<file path="config.mk">
export PLATFORM = asap7
export DESIGN_NAME = mult_sequencer_flat
export DESIGN_NICKNAME = d
export VERILOG_FILES = /design/src/rtl/mult_sequencer_if.sv /design/src/rtl/mult_sequencer.sv /design/src/flat_wrapper.sv
export SDC_FILE = /design/constraint.sdc
export NUM_CORES = 1
export LEC_CHECK = 0
export BUFFER_PORTS_ARGS = -buffer_cell BUFx2_ASAP7_75t_R
export CAP_MARGIN = 40
export CORE_AREA = 1 1 5.1 5.3
export CORNER = TC
export DETAILED_ROUTE_END_ITERATION = 6
export DIE_AREA = 0 0 6.1 6.3
export PLACE_DENSITY = 0.76
export SYNTH_ARGS = -nofsm -noshare
export SYNTH_HDL_FRONTEND = slang
export SYNTH_SLANG_ARGS = --single-unit
</file>
<file path="constraint.sdc">
# times in ps, capacitances in fF
create_clock -name clk -period 280 [get_ports clk]
set_input_delay 14 -clock clk [delete_from_list [all_inputs] [get_ports clk]]
set_output_delay 14 -clock clk [all_outputs]
set_load 0.5 [all_outputs]
</file>
<file path="src/rtl/mult_sequencer_if.sv">
// Control/status bundle between the multiply sequencer, the
// shift-add datapath and the button/display logic.
interface mult_sequencer_if #(
  parameter int WIDTH = 8
);
  localparam int CW = $clog2(WIDTH) + 1;

  logic          start;
  logic          abort;
  logic          sign_a;
  logic          sign_b;
  logic          mplier_lsb;
  logic          mplier_zero;
  logic          load;
  logic          add_en;
  logic          shift_en;
  logic          negate;
  logic          busy;
  logic          done;
  logic          result_valid;
  logic [CW-1:0] iter_count;

  modport master (
    output start,
    output abort,
    output sign_a,
    output sign_b,
    output mplier_lsb,
    output mplier_zero,
    input  load,
    input  add_en,
    input  shift_en,
    input  negate,
    input  busy,
    input  done,
    input  result_valid,
    input  iter_count
  );

  modport slave (
    input  start,
    input  abort,
    input  sign_a,
    input  sign_b,
    input  mplier_lsb,
    input  mplier_zero,
    output load,
    output add_en,
    output shift_en,
    output negate,
    output busy,
    output done,
    output result_valid,
    output iter_count
  );
endinterface

</file>
<file path="src/rtl/mult_sequencer.sv">
// Cycle sequencer for the shift-add signed multiplier: issues
// load/add/shift/negate strobes, with optional early termination.
module mult_sequencer #(
  parameter int WIDTH      = 8,
  parameter bit EARLY_TERM = 1'b1
) (
  input logic             clk,
  input logic             rst,
  mult_sequencer_if.slave bus
);
  localparam int CW = $clog2(WIDTH) + 1;
  localparam logic [CW-1:0] LAST = CW'(WIDTH - 1);
  localparam logic [CW-1:0] MAXC = CW'(WIDTH);

  typedef enum logic [2:0] {
    IDLE,
    LOAD,
    TEST,
    SHIFT,
    NEG,
    DONE
  } state_t;

  state_t        state;
  state_t        state_n;
  logic          neg_r;
  logic          rv_r;
  logic [CW-1:0] cnt_r;
  logic          busy_s;
  logic          accept;
  logic          early;
  state_t        fin_st;

  assign busy_s = (state == LOAD) || (state == TEST) ||
                  (state == SHIFT) || (state == NEG);
  assign accept = bus.start &&
                  ((state == IDLE) || (state == DONE));
  assign early  = EARLY_TERM && bus.mplier_zero;
  assign fin_st = neg_r ? NEG : DONE;

  always_comb begin
    state_n = state;
    unique case (state)
      IDLE:    state_n = bus.start ? LOAD : IDLE;
      DONE:    state_n = bus.start ? LOAD : IDLE;
      LOAD:    state_n = TEST;
      TEST:    state_n = early ? fin_st : SHIFT;
      SHIFT:   state_n = (cnt_r == LAST) ? fin_st : TEST;
      NEG:     state_n = DONE;
      default: state_n = IDLE;
    endcase
    // cancel beats every other transition, even the final one
    if (busy_s && bus.abort) begin
      state_n = IDLE;
    end
  end

  always_ff @(posedge clk) begin
    if (rst) begin
      state <= IDLE;
    end else begin
      state <= state_n;
    end
  end

  always_ff @(posedge clk) begin
    if (rst) begin
      neg_r <= 1'b0;
    end else if (accept) begin
      neg_r <= bus.sign_a ^ bus.sign_b;
    end
  end

  always_ff @(posedge clk) begin
    if (rst) begin
      rv_r <= 1'b0;
    end else if (accept) begin
      rv_r <= 1'b0;
    end else if (state_n == DONE) begin
      rv_r <= 1'b1;
    end
  end

  always_ff @(posedge clk) begin
    if (rst) begin
      cnt_r <= '0;
    end else if (state == LOAD) begin
      cnt_r <= '0;
    end else if (state == SHIFT) begin
      cnt_r <= cnt_r + CW'(1);
    end
  end

  assign bus.load         = (state == LOAD);
  assign bus.shift_en     = (state == SHIFT);
  assign bus.negate       = (state == NEG);
  assign bus.done         = (state == DONE);
  assign bus.busy         = busy_s;
  assign bus.result_valid = rv_r;
  assign bus.iter_count   = cnt_r;
  // only strobe that follows the datapath within the cycle
  assign bus.add_en = (state == TEST) && !early &&
                      bus.mplier_lsb;

  a_strobe_onehot: assert property (
    @(posedge clk) disable iff (rst)
    $onehot0({bus.load, bus.add_en,
              bus.shift_en, bus.negate})
  );

  a_cnt_bound: assert property (
    @(posedge clk) cnt_r <= MAXC
  );
endmodule

</file>
<file path="src/flat_wrapper.sv">
// flat-port wrapper written by rule: the top's interface ports become plain ports
module mult_sequencer_flat 
#(
  parameter int WIDTH      = 8,
  parameter bit EARLY_TERM = 1'b1
)
  (clk, rst, bus_start, bus_abort, bus_sign_a, bus_sign_b, bus_mplier_lsb, bus_mplier_zero, bus_load, bus_add_en, bus_shift_en, bus_negate, bus_busy, bus_done, bus_result_valid, bus_iter_count);
  mult_sequencer_if #(.WIDTH(WIDTH)) bus_i ();
  input logic clk;
  input logic rst;
  input wire logic [$bits(bus_i.start)-1:0] bus_start;
  input wire logic [$bits(bus_i.abort)-1:0] bus_abort;
  input wire logic [$bits(bus_i.sign_a)-1:0] bus_sign_a;
  input wire logic [$bits(bus_i.sign_b)-1:0] bus_sign_b;
  input wire logic [$bits(bus_i.mplier_lsb)-1:0] bus_mplier_lsb;
  input wire logic [$bits(bus_i.mplier_zero)-1:0] bus_mplier_zero;
  output wire logic [$bits(bus_i.load)-1:0] bus_load;
  output wire logic [$bits(bus_i.add_en)-1:0] bus_add_en;
  output wire logic [$bits(bus_i.shift_en)-1:0] bus_shift_en;
  output wire logic [$bits(bus_i.negate)-1:0] bus_negate;
  output wire logic [$bits(bus_i.busy)-1:0] bus_busy;
  output wire logic [$bits(bus_i.done)-1:0] bus_done;
  output wire logic [$bits(bus_i.result_valid)-1:0] bus_result_valid;
  output wire logic [$bits(bus_i.iter_count)-1:0] bus_iter_count;
  assign bus_i.start = bus_start;
  assign bus_i.abort = bus_abort;
  assign bus_i.sign_a = bus_sign_a;
  assign bus_i.sign_b = bus_sign_b;
  assign bus_i.mplier_lsb = bus_mplier_lsb;
  assign bus_i.mplier_zero = bus_mplier_zero;
  assign bus_load = bus_i.load;
  assign bus_add_en = bus_i.add_en;
  assign bus_shift_en = bus_i.shift_en;
  assign bus_negate = bus_i.negate;
  assign bus_busy = bus_i.busy;
  assign bus_done = bus_i.done;
  assign bus_result_valid = bus_i.result_valid;
  assign bus_iter_count = bus_i.iter_count;
  mult_sequencer #(.WIDTH(WIDTH), .EARLY_TERM(EARLY_TERM)) u_core (.clk(clk), .rst(rst), .bus(bus_i));
endmodule
</file>
<file path="asap7_excerpts/config.mk">
# Some lines of asap7/config.mk
# The design's config.mk overrides what is set with ?=.
export DONT_USE_CELLS          = *x1p*_ASAP7* *xp*_ASAP7*
export DONT_USE_CELLS          += SDF* ICG*
export MIN_ROUTING_LAYER       ?= M2
export MIN_CLK_ROUTING_LAYER   ?= M4
export MAX_ROUTING_LAYER       ?= M7
</file>
<file path="asap7_excerpts/tech.lef">
# Some lines of asap7/lef/asap7_tech_1x_201209.lef
LAYER M1
  TYPE ROUTING ;
  DIRECTION VERTICAL ;
  PITCH 0.036 ;
  WIDTH 0.018 ;
END M1
LAYER M2
  TYPE ROUTING ;
  DIRECTION HORIZONTAL ;
  WIDTH 0.018 ;
  PITCH 0.045 0.036 ;
END M2
LAYER M3
  TYPE ROUTING ;
  DIRECTION VERTICAL ;
  PITCH 0.036 ;
  WIDTH 0.018 ;
END M3
LAYER M4
  TYPE ROUTING ;
  DIRECTION HORIZONTAL ;
  PITCH 0.048 ;
  WIDTH 0.024 ;
END M4
LAYER M5
  TYPE ROUTING ;
  DIRECTION VERTICAL ;
  PITCH 0.048 ;
  WIDTH 0.024 ;
END M5
LAYER M6
  TYPE ROUTING ;
  DIRECTION HORIZONTAL ;
  PITCH 0.064 ;
  WIDTH 0.032 ;
END M6
LAYER M7
  TYPE ROUTING ;
  DIRECTION VERTICAL ;
  PITCH 0.064 ;
  WIDTH 0.032 ;
  TYPE ROUTING ;
  DIRECTION VERTICAL ;
END M7
# Some lines of asap7/lef/asap7sc7p5t_28_R_1x_220121a.lef
SITE asap7sc7p5t
  CLASS CORE ;
  SIZE 0.054 BY 0.270 ;
END asap7sc7p5t
</file>
<file path="asap7_excerpts/setRC.tcl">
# Some lines of asap7/setRC.tcl
# kohm/um and fF/um, for estimates until the routed wires are extracted.
set_layer_rc -layer M2 -resistance 4.62311E-02 -capacitance 1.84542E-01
set_layer_rc -layer M3 -resistance 3.63251E-02 -capacitance 1.53955E-01
set_layer_rc -layer M4 -resistance 2.03083E-02 -capacitance 1.89434E-01
set_layer_rc -layer M5 -resistance 1.93005E-02 -capacitance 1.71593E-01
set_layer_rc -layer M6 -resistance 1.18619E-02 -capacitance 1.76146E-01
set_layer_rc -layer M7 -resistance 1.25311E-02 -capacitance 1.47030E-01
set_wire_rc -signal -resistance 3.23151E-02 -capacitance 1.73323E-01
set_wire_rc -clock -resistance 5.13971E-02 -capacitance 1.44549E-01
</file>
<file path="asap7_excerpts/cells.lib">
/* An excerpt, not the whole library; the values are those that the flow read. It holds, for a
   selection of cell families, the type with the most instances after synthesis (run 1). It also
   covers part of the worst setup path after synthesis (run 1). Some of that path's arcs have their
   delay table, with only the index points near the path's slews and loads. Of an arc's conditions,
   only those that set its delay on the path are kept. Further tables are examples, with their first
   few index points only. All files have the units and conditions of the first. Other cells,
   attributes and tables are omitted. */
/* asap7/lib/NLDM/asap7sc7p5t_AO_RVT_TT_nldm_211120.lib.gz */
library (asap7sc7p5t_AO_RVT_TT_nldm_211120) {
  delay_model : table_lookup;
  capacitive_load_unit (1,ff);
  leakage_power_unit : "1pW";
  time_unit : "1ps";
  voltage_unit : "1V";
  input_threshold_pct_fall : 50;
  input_threshold_pct_rise : 50;
  nom_temperature : 25;
  nom_voltage : 0.7;
  output_threshold_pct_fall : 50;
  output_threshold_pct_rise : 50;
  slew_lower_threshold_pct_fall : 10;
  slew_lower_threshold_pct_rise : 10;
  slew_upper_threshold_pct_fall : 90;
  slew_upper_threshold_pct_rise : 90;
  operating_conditions (PVT_0P7V_25C) {
    process : 1;
    temperature : 25;
    voltage : 0.7;
  }
  lu_table_template (delay_template_7x7_x1) {
    variable_1 : input_net_transition;
    variable_2 : total_output_net_capacitance;
  }
  cell (AO32x2_ASAP7_75t_R) {
    area : 0.13122;
    pin (Y) {
      direction : output;
      function : "(A1 * A2 * A3) + (B1 * B2)";
      timing () {
        related_pin : "B1";
        timing_sense : positive_unate;
        timing_type : combinational;
        when : "(A1 * A2 * !A3 * B2)";
        cell_rise (delay_template_7x7_x1) {
          index_1 ("5, 10, 20");
          index_2 ("1.44, 2.88, 5.76");
          values ( \
            "28.1721, 32.6174, 39.8888", \
            "29.8177, 34.1495, 41.4104", \
            "32.9062, 37.3414, 44.5996" \
          );
        }
      }
    }
    pin (A1) {
      direction : input;
      capacitance : 0.508399;
    }
    pin (A2) {
      direction : input;
      capacitance : 0.416656;
    }
    pin (A3) {
      direction : input;
      capacitance : 0.463995;
    }
    pin (B1) {
      direction : input;
      capacitance : 0.444464;
    }
    pin (B2) {
      direction : input;
      capacitance : 0.401344;
    }
  }
}
/* asap7/lib/NLDM/asap7sc7p5t_INVBUF_RVT_TT_nldm_220122.lib.gz */
library (asap7sc7p5t_INVBUF_RVT_TT_nldm_211120) {
  lu_table_template (delay_template_7x7_x1) {
    variable_1 : input_net_transition;
    variable_2 : total_output_net_capacitance;
  }
  cell (BUFx6f_ASAP7_75t_R) {
    area : 0.1458;
    pin (Y) {
      direction : output;
      function : "A";
      timing () {
        related_pin : "A";
        timing_sense : positive_unate;
        timing_type : combinational;
        cell_rise (delay_template_7x7_x1) {
          index_1 ("5, 10, 20");
          index_2 ("2.88, 5.76");
          values ( \
            "14.6889, 17.1104", \
            "16.4199, 18.8364", \
            "19.7255, 22.1322" \
          );
        }
      }
    }
    pin (A) {
      direction : input;
      capacitance : 1.20287;
    }
  }
  cell (INVx1_ASAP7_75t_R) {
    area : 0.04374;
    leakage_power () {
      value : 51.1588;
    }
    pin (Y) {
      direction : output;
      function : "!A";
    }
    pin (A) {
      direction : input;
      capacitance : 0.619928;
    }
  }
  cell (INVx2_ASAP7_75t_R) {
    area : 0.05832;
    pin (Y) {
      direction : output;
      function : "!A";
      timing () {
        related_pin : "A";
        timing_sense : negative_unate;
        timing_type : combinational;
        cell_rise (delay_template_7x7_x1) {
          index_1 ("40, 80");
          index_2 ("1.44, 2.88, 5.76");
          values ( \
            "14.8689, 20.0835, 27.8112", \
            "20.0249, 27.2426, 38.1003" \
          );
        }
      }
    }
    pin (A) {
      direction : input;
      capacitance : 1.19281;
    }
  }
}
/* asap7/lib/NLDM/asap7sc7p5t_OA_RVT_TT_nldm_211120.lib.gz */
library (asap7sc7p5t_OA_RVT_TT_nldm_211120) {
  lu_table_template (delay_template_7x7_x1) {
    variable_1 : input_net_transition;
    variable_2 : total_output_net_capacitance;
  }
  cell (OA21x2_ASAP7_75t_R) {
    area : 0.10206;
    leakage_power () {
      value : 177.822;
    }
    pin (Y) {
      direction : output;
      function : "(A1 * B) + (A2 * B)";
      timing () {
        related_pin : "A1";
        timing_sense : positive_unate;
        timing_type : combinational;
        cell_rise (delay_template_7x7_x1) {
          index_1 ("5, 10, 20");
          index_2 ("1.44, 2.88, 5.76");
          values ( \
            "21.0349, 24.7127, 31.0961", \
            "22.5516, 26.2269, 32.6024", \
            "25.8528, 29.4723, 35.859" \
          );
        }
      }
    }
    pin (A1) {
      direction : input;
      capacitance : 0.554684;
    }
    pin (A2) {
      direction : input;
      capacitance : 0.584891;
    }
    pin (B) {
      direction : input;
      capacitance : 0.572654;
    }
  }
}
/* asap7/lib/NLDM/asap7sc7p5t_SEQ_RVT_TT_nldm_220123.lib */
library (asap7sc7p5t_SEQ_RVT_TT_nldm_220123) {
  lu_table_template (delay_template_7x7) {
    variable_1 : input_net_transition;
    variable_2 : total_output_net_capacitance;
  }
  power_lut_template (passive_power_template_7x1) {
    variable_1 : input_transition_time;
  }
  cell (DFFHQNx1_ASAP7_75t_R) {
    area : 0.2916;
    leakage_power () {
      value : 229.737;
    }
    pin (QN) {
      direction : output;
      function : "IQN";
      timing () {
        related_pin : "CLK";
        timing_sense : non_unate;
        timing_type : rising_edge;
        cell_fall (delay_template_7x7) {
          index_1 ("5, 10, 20");
          index_2 ("2.88, 5.76");
          values ( \
            "58.9449, 71.3712", \
            "60.6831, 73.1098", \
            "63.9543, 76.3841" \
          );
        }
      }
    }
    pin (CLK) {
      direction : input;
      capacitance : 0.474736;
      internal_power () {
        when : "(!D * !QN)";
        fall_power (passive_power_template_7x1) {
          index_1 ("5, 10");
          values ( \
            "0.573837, 0.570405" \
          );
        }
      }
    }
    pin (D) {
      direction : input;
      capacitance : 0.558822;
    }
    ff (IQN,IQNN) {
      clocked_on : "CLK";
      next_state : "!D";
    }
  }
}
/* asap7/lib/NLDM/asap7sc7p5t_SIMPLE_RVT_TT_nldm_211120.lib.gz */
library (asap7sc7p5t_SIMPLE_RVT_TT_nldm_211120) {
  lu_table_template (delay_template_7x7_x1) {
    variable_1 : input_net_transition;
    variable_2 : total_output_net_capacitance;
  }
  power_lut_template (power_template_7x7_x1) {
    variable_1 : input_transition_time;
    variable_2 : total_output_net_capacitance;
  }
  cell (AND3x1_ASAP7_75t_R) {
    area : 0.08748;
    leakage_power () {
      value : 100.76;
    }
    pin (Y) {
      direction : output;
      function : "(A * B * C)";
      timing () {
        related_pin : "C";
        timing_sense : positive_unate;
        timing_type : combinational;
        cell_rise (delay_template_7x7_x1) {
          index_1 ("20, 40");
          index_2 ("0.72, 1.44, 2.88");
          values ( \
            "26.0358, 29.7683, 36.2138", \
            "28.9377, 32.7618, 39.3041" \
          );
        }
      }
      internal_power () {
        related_pin : "C";
        rise_power (power_template_7x7_x1) {
          index_1 ("5, 10, 20");
          index_2 ("0.72, 1.44, 2.88");
          values ( \
            "0.0961498, 0.100344, 0.104852", \
            "0.092988, 0.09699, 0.101525", \
            "0.0883267, 0.0919577, 0.0942104" \
          );
        }
      }
    }
    pin (A) {
      direction : input;
      capacitance : 0.589755;
    }
    pin (B) {
      direction : input;
      capacitance : 0.553015;
    }
    pin (C) {
      direction : input;
      capacitance : 0.55229;
    }
  }
}
</file>
Use of the excerpt's cells after synthesis (run 1):

Cells by type
* DFFHQNx1: count 9, area of all instances 2.624 µm²
* INVx1: count 9, area of all instances 0.394 µm²
* AND3x1: count 6, area of all instances 0.525 µm²
* OA21x2: count 3, area of all instances 0.306 µm²
* BUFx6f: count 2, area of all instances 0.292 µm²
* INVx2: count 2, area of all instances 0.117 µm²
* AO32x2: count 1, area of all instances 0.131 µm²
* types not in the excerpt (18): count 31, area of all instances 3.499 µm²
* all cells: count 63, area of all instances 7.888 µm²

Slew, load and delay along the worst setup path after synthesis (run 1):

No wires, ideal clock.

* path type: flip-flop to flip-flop
* launch clock arrival: 0.0 ps

Arc by arc
* DFFHQNx1: timing arc CLK -> QN, edges rise -> fall, slew at the input 0.0 ps, load capacitance 3.83 fF, cell delay 61.3 ps
* INVx2: timing arc A -> Y, edges fall -> rise, slew at the input 41.0 ps, load capacitance 3.77 fF, cell delay 22.7 ps
* AND3x1: timing arc C -> Y, edges rise -> rise, slew at the input 26.3 ps, load capacitance 1.20 fF, cell delay 29.5 ps
* BUFx6f: timing arc A -> Y, edges rise -> rise, slew at the input 17.0 ps, load capacitance 3.51 fF, cell delay 19.3 ps
* AND5x2: timing arc E -> Y, edges rise -> rise, slew at the input 9.7 ps, load capacitance 1.13 fF, cell delay 40.2 ps
* OA21x2: timing arc A1 -> Y, edges rise -> rise, slew at the input 15.6 ps, load capacitance 1.00 fF, cell delay 23.3 ps
* AO32x2: timing arc B1 -> Y, edges rise -> rise, slew at the input 10.5 ps, load capacitance 0.56 fF, cell delay 27.3 ps

* data arrival time: 223.5 ps
* required time: 259.7 ps
* setup slack: 36.2 ps

==> results of run 1 <==
==> cell usage after synthesis (all sizes together), types with 3 or more instances <==
master	n	area, sq um
INV	12	0.612
NAND2	3	0.262
OA21	3	0.306
AND3	6	0.525
AND2	5	0.437
BUF	3	0.379
DFFHQN	9	2.62
==> layout make-up <==
class                           count  area share
Multi-Input combinational cell     39       0.420
Clock buffer                        4      0.0287
Inverter                           12      0.0603
Timing Repair Buffer               20       0.146
Tap cell                           30      0.0861
Sequential cell                     9       0.258
==> per-layer routing <==
layer | track usage | up-vias
M7 | 0 | -
M6 | 0 | 0
M2 | 0.0931 | 313
M1 | - | 254
M4 | 0.0252 | 16
M3 | 0.0879 | 38
M5 | 0.0316 | 0
==> power breakdown <==
group          internal, mW  total, mW  switching (mW)  leakage, nW
Sequential           0.0416     0.0444         0.00277         1.99
Combinational        0.0154     0.0273          0.0119         7.03
Clock                0.0144     0.0275          0.0130        0.273
Total                0.0714     0.0992          0.0277         9.30
==> state kept, by name, summed over array words and instances (netlist names) <==
register / cells
u_core.bus.iter_count: 4
u_core.bus.result_valid: 1
u_core.state: 3
u_core.neg_r: 1
==> worst register-to-register path, delay by kind of cell (launching register included) <==
kind            cells  stage delay, ps
compound gates      2              52
buf+inv             1              15
flops               1              75
simple gates        2              87
==> logic make-up after synthesis <==
group                      after synthesis
adders and majority gates                1
xor gates and xnor gates                 4
and+or+nand+nor                         23
buffers and inverters                   15
DFF                                      9
AOI/OAI and AO/OA                       11
==> how the worst max path moves through the flow <==
| stage | startpoint | slack (ps) | to | cells past startpoint |
|---|---|---|---|---|
| after floorplan | u_core.state[1] | 36 | u_core.bus.result_valid | 6 |
| after global placement | u_core.state[2] | 38 | u_core.bus.result_valid | 5 |
| after detailed placement | u_core.state[2] | 37 | u_core.bus.result_valid | 5 |
| after CTS | u_core.state[0] | 39 | u_core.bus.result_valid | 5 |
| after global routing | u_core.state[0] | 35 | u_core.bus.result_valid | 5 |
| final | u_core.state[0] | 39 | u_core.bus.result_valid | 5 |
==> run summary, run 1 <==
Status -> complete, no violations
Worst reg2reg path startpoint -> u_core.state[0]
Core area -> 16.4 sq um
Final Setup Violations -> 0
Vias per cell -> 5.45
DP Cell Count -> 110
Commonest non-fill, non-tap cells in the layout -> 22 x BUFx2, 9 x INVx1, 9 x DFFHQNx1
Routed wire per std cell -> 1.27 um
Post-synthesis average cell area -> 0.125 sq um
Filler cells -> 109
Worst-path fanout max -> 5
HPWL after detailed placement -> 122 um
Max-cap violations -> 0
Leak Pwr -> 9.30 nW
Clock-pin slew on the worst setup and hold paths -> 19 ps
Simple-gate share of the synthesized area -> 0.288
Power Total -> 99.2 uW
Row cnt -> 15
CP top delay family -> simple AND/OR/NAND/NOR gates
PnR worst setup slack -> 38.7 ps
Die span in x -> 6.10 um
WL M4 -> 13 um
Max-slew headroom at the worst pin -> 0.803
CP cell instances -> INVx5 -> AND3x1 -> AND5x2 -> OA21x2 -> AO32x2
Critical path class -> reg -> reg
Hold Buf Count CTS -> 0
Critical path endpoint category -> flop
Seq. cell area -> 2.62 sq um
VDD IR-drop max -> 2340 uV
Final WL -> 145 um
CP Buf/Inv Count -> 1
Global route total overflow -> 0
Area share of fa/ha/maj cells after synthesis -> 0.0166
Cell depth of the worst hold path -> 3
Tot GR Track Use -> 0.0481
Largest net degree at the start of global routing -> 9
Final Skew -> 2.85 ps
Synthesized Nets -> 71
Cells after synthesis -> 63
Initial Util -> 0.481
Antenna-violating nets left -> 0
1st-iter DRT viols -> 6
Hold crit path type -> in -> reg
Layout area overhead -> 28.8%
R2R cell count -> 5
Highest routed layer -> M5
Ys async rst share -> 0
Fin crit period -> 241 ps
Pre-CTS setup slack -> 36.7 ps
TritonCTS buffer count -> 3
Clk sinks -> 9
Worst hold slack -> 4.54 ps
Most used DFF post-synth -> DFFHQNx1
Via Count -> 621
Die height -> 6.30 um
Vias in the first global route -> 569
Final cell area excluding filler cells -> 10.2 sq um
Xor and xnor area share after synthesis -> 0.0813
I/O pin count -> 19
Hold Fails Final Rpt -> 0
Root Driver -> BUFx2
Worst path slowest cell -> DFFHQNx1
M2 Routed Length -> 53 um
Gp weighted congestion -> 0.491
Clock buffer depth -> 2
CTS tree -> done
Placed cell areas -> 9.87 sq um
Nets -> 93
Pwr Density -> 9760 nW/um^2
Multi-input logic area -> 4.27 sq um
Die area -> 38.4 sq um
Compound-cell area share of the yosys netlist -> 0.155
Setup TNS -> 0 ps
Final period util -> 0.862
Setup Fix Bufs, Post-CTS -> 0
Register area share after synthesis -> 0.333
Arr. time, crit path -> 268 ps
RSZ-0062 raised after global routing -> no
M3 WL -> 67 um
Post-cts resize count -> 0
Max Fclk -> 4140 MHz
Yosys warnings -> 1
PortBufs -> 18
Hold EP -> u_core.state[1]
Worst reg2reg setup slack -> 39 ps
H-tree depth -> 1
CP Launch Type -> flop
Post-synthesis cell area -> 7.89 sq um
Fin util -> 0.620
Final Instance Count excl. Fillers -> 114
Reg2reg end -> u_core.bus.result_valid
Worst hold start -> bus_abort
CP max stage delay -> 75 ps
Most common cell after layout, fill and taps aside -> BUFx2
Critical Path RT -> 306 ps
Clk Latency, worst-skew pair -> 39 ps
Global-route wire length before repair -> 228 um
Residual DRC -> 0
Yosys reg bits -> 9
Largest family of logic cells by synthesized area -> simple AND/OR/NAND/NOR gates
Antenna cells -> 0
Fin. max-slew vios -> 0
Netlist cell types -> 25
Share of layout cells above drive strength 1 -> 0.536
First-pass DRT Iterations -> 2
Slew @ Worst Pin -> 63.0 ps
No activity file was read; power rests on OpenSTA's default activity.
==> run 2: changes to the inputs <==
--- a/config.mk
+++ b/config.mk
@@ -7,11 +7,14 @@
 export LEC_CHECK = 0
 export BUFFER_PORTS_ARGS = -buffer_cell BUFx2_ASAP7_75t_R
 export CAP_MARGIN = 40
-export CORE_AREA = 1 1 5.1 5.3
+export CELL_PAD_IN_SITES_DETAIL_PLACEMENT = 1
+export CELL_PAD_IN_SITES_GLOBAL_PLACEMENT = 2
+export CORE_ASPECT_RATIO = 0.7
+export CORE_MARGIN = 1
+export CORE_UTILIZATION = 30
 export CORNER = TC
 export DETAILED_ROUTE_END_ITERATION = 6
-export DIE_AREA = 0 0 6.1 6.3
-export PLACE_DENSITY = 0.76
+export PLACE_DENSITY_LB_ADDON = 0.1
 export SYNTH_ARGS = -nofsm -noshare
 export SYNTH_HDL_FRONTEND = slang
 export SYNTH_SLANG_ARGS = --single-unit
==> run 2 against run 1 <==
Against the previous run: clock-buffer cell count unchanged; non-clock buffer count stayed put; flip-flop and latch count unchanged; wire length up 9.7%; sequential power is 0.9% higher; combinational power is 1% lower; setup slack lost 7.8 ps; global-route usage shrank 0.73 points; sequential share of layout area is the same; critical path type unchanged; largest cell class unchanged.
==> run summary, run 2 (synthesis gave the netlist of run 1 again) <==
Largest net degree at the start of global routing -> 9
Gp weighted congestion -> 0.477
HPWL after detailed placement -> 136 um
PortBufs -> 18
Final Skew -> 2.38 ps
DP Cell Count -> 110
Antenna-violating nets left -> 0
Post-cts resize count -> 0
Leak Pwr -> 9.31 nW
Critical path class -> reg -> reg
Root Driver -> BUFx2
Residual DRC -> 0
Hold crit path type -> in -> reg
Via Count -> 610
Critical Path RT -> 307 ps
Die area -> 51.1 sq um
Setup Fix Bufs, Post-CTS -> 0
Global-route wire length before repair -> 265 um
Final Instance Count excl. Fillers -> 114
Commonest non-fill, non-tap cells in the layout -> 22 x BUFx2, 9 x INVx1, 9 x DFFHQNx1
Die span in x -> 8.13 um
Initial Util -> 0.319
Clock-pin slew on the worst setup and hold paths -> 19 ps
Die height -> 6.29 um
Arr. time, crit path -> 276 ps
Worst-path fanout max -> 6
M3 WL -> 55 um
Clock buffer depth -> 2
CTS tree -> done
H-tree depth -> 1
1st-iter DRT viols -> 8
Worst hold slack -> 4.46 ps
Routed wire per std cell -> 1.39 um
Slew @ Worst Pin -> 65.5 ps
Pwr Density -> 9770 nW/um^2
Clk sinks -> 9
Row cnt -> 15
TritonCTS buffer count -> 3
First-pass DRT Iterations -> 2
Status -> complete, no violations
Max reg flops -> 4
Clk Latency, worst-skew pair -> 39 ps
Setup TNS -> 0 ps
Share of layout cells above drive strength 1 -> 0.536
I/O pin count -> 19
Hold Buf Count CTS -> 0
Global route total overflow -> 0
Fin. max-slew vios -> 0
Fin crit period -> 249 ps
Max Fclk -> 4010 MHz
Layout area overhead -> 28.8%
Hold Fails Final Rpt -> 0
Tot GR Track Use -> 0.0408
Final Setup Violations -> 0
Power Total -> 99.3 uW
Most common cell after layout, fill and taps aside -> BUFx2
WL M4 -> 19 um
Final period util -> 0.890
Final WL -> 159 um
Antenna cells -> 0
Core area -> 24.7 sq um
Placed cell areas -> 9.87 sq um
Critical path endpoint category -> flop
Final cell area excluding filler cells -> 10.2 sq um
Max-slew headroom at the worst pin -> 0.795
CP Launch Type -> flop
M2 Routed Length -> 74 um
RSZ-0062 raised after global routing -> no
Max-cap violations -> 0
Vias per cell -> 5.35
Nets -> 93
VDD IR-drop max -> 1590 uV
Vias in the first global route -> 620
run 2: worst max-delay path, stage by stage, from the launching register on:
cell and delay, ps:
DFFHQNx1 70, INVx2 25, AND3x1 43, AND5x2 46
OA21x2 24, AO32x2 28
run 2: final timing paths:
check	start	endpoint	slack, ps	cells after the start
min reg2reg	u_core.bus.result_valid	u_core.bus.result_valid	72	2
max	u_core.state[1]	u_core.bus.result_valid	31	5
max reg2reg	u_core.state[1]	u_core.bus.result_valid	31	5
min	bus_abort	u_core.state[1]	4	3
run 2: cell type report:
type                       count  area (sq um)
inverter                      12         0.612
clock buffer                   4         0.292
timing repair buffer          20          1.49
fill                         172          14.6
tap                           30         0.875
multi-input combinational     39          4.27
sequential                     9          2.62
run 2: metrics by stage:
stage | setup WS (ps) | utilization
finish | 30.9 | 0.411
global route | 24.3 | 0.411
CTS | 31.8 | 0.411
detailed placement | 29.8 | 0.399
global placement | 32.9 | 0.399
floorplan | 36.2 | -
run 2: routing by layer:
metal / GRT usage / share of wire / vias to the layer above
M1: - / - / 254
M2: 0.0956 / 0.47 / 307
M3: 0.0595 / 0.35 / 38
M4: 0.0272 / 0.12 / 11
M5: 0.0220 / 0.063 / 0
M6: 0 / 0 / 0
M7: 0 / 0 / -
run 2: where the power goes:
group / switching (mW) / total [mW] / internal [mW]
Combinational: 0.0118 / 0.0269 / 0.0151
Sequential: 0.00317 / 0.0448 / 0.0416
Clock: 0.0132 / 0.0276 / 0.0144
Total: 0.0282 / 0.0993 / 0.0711
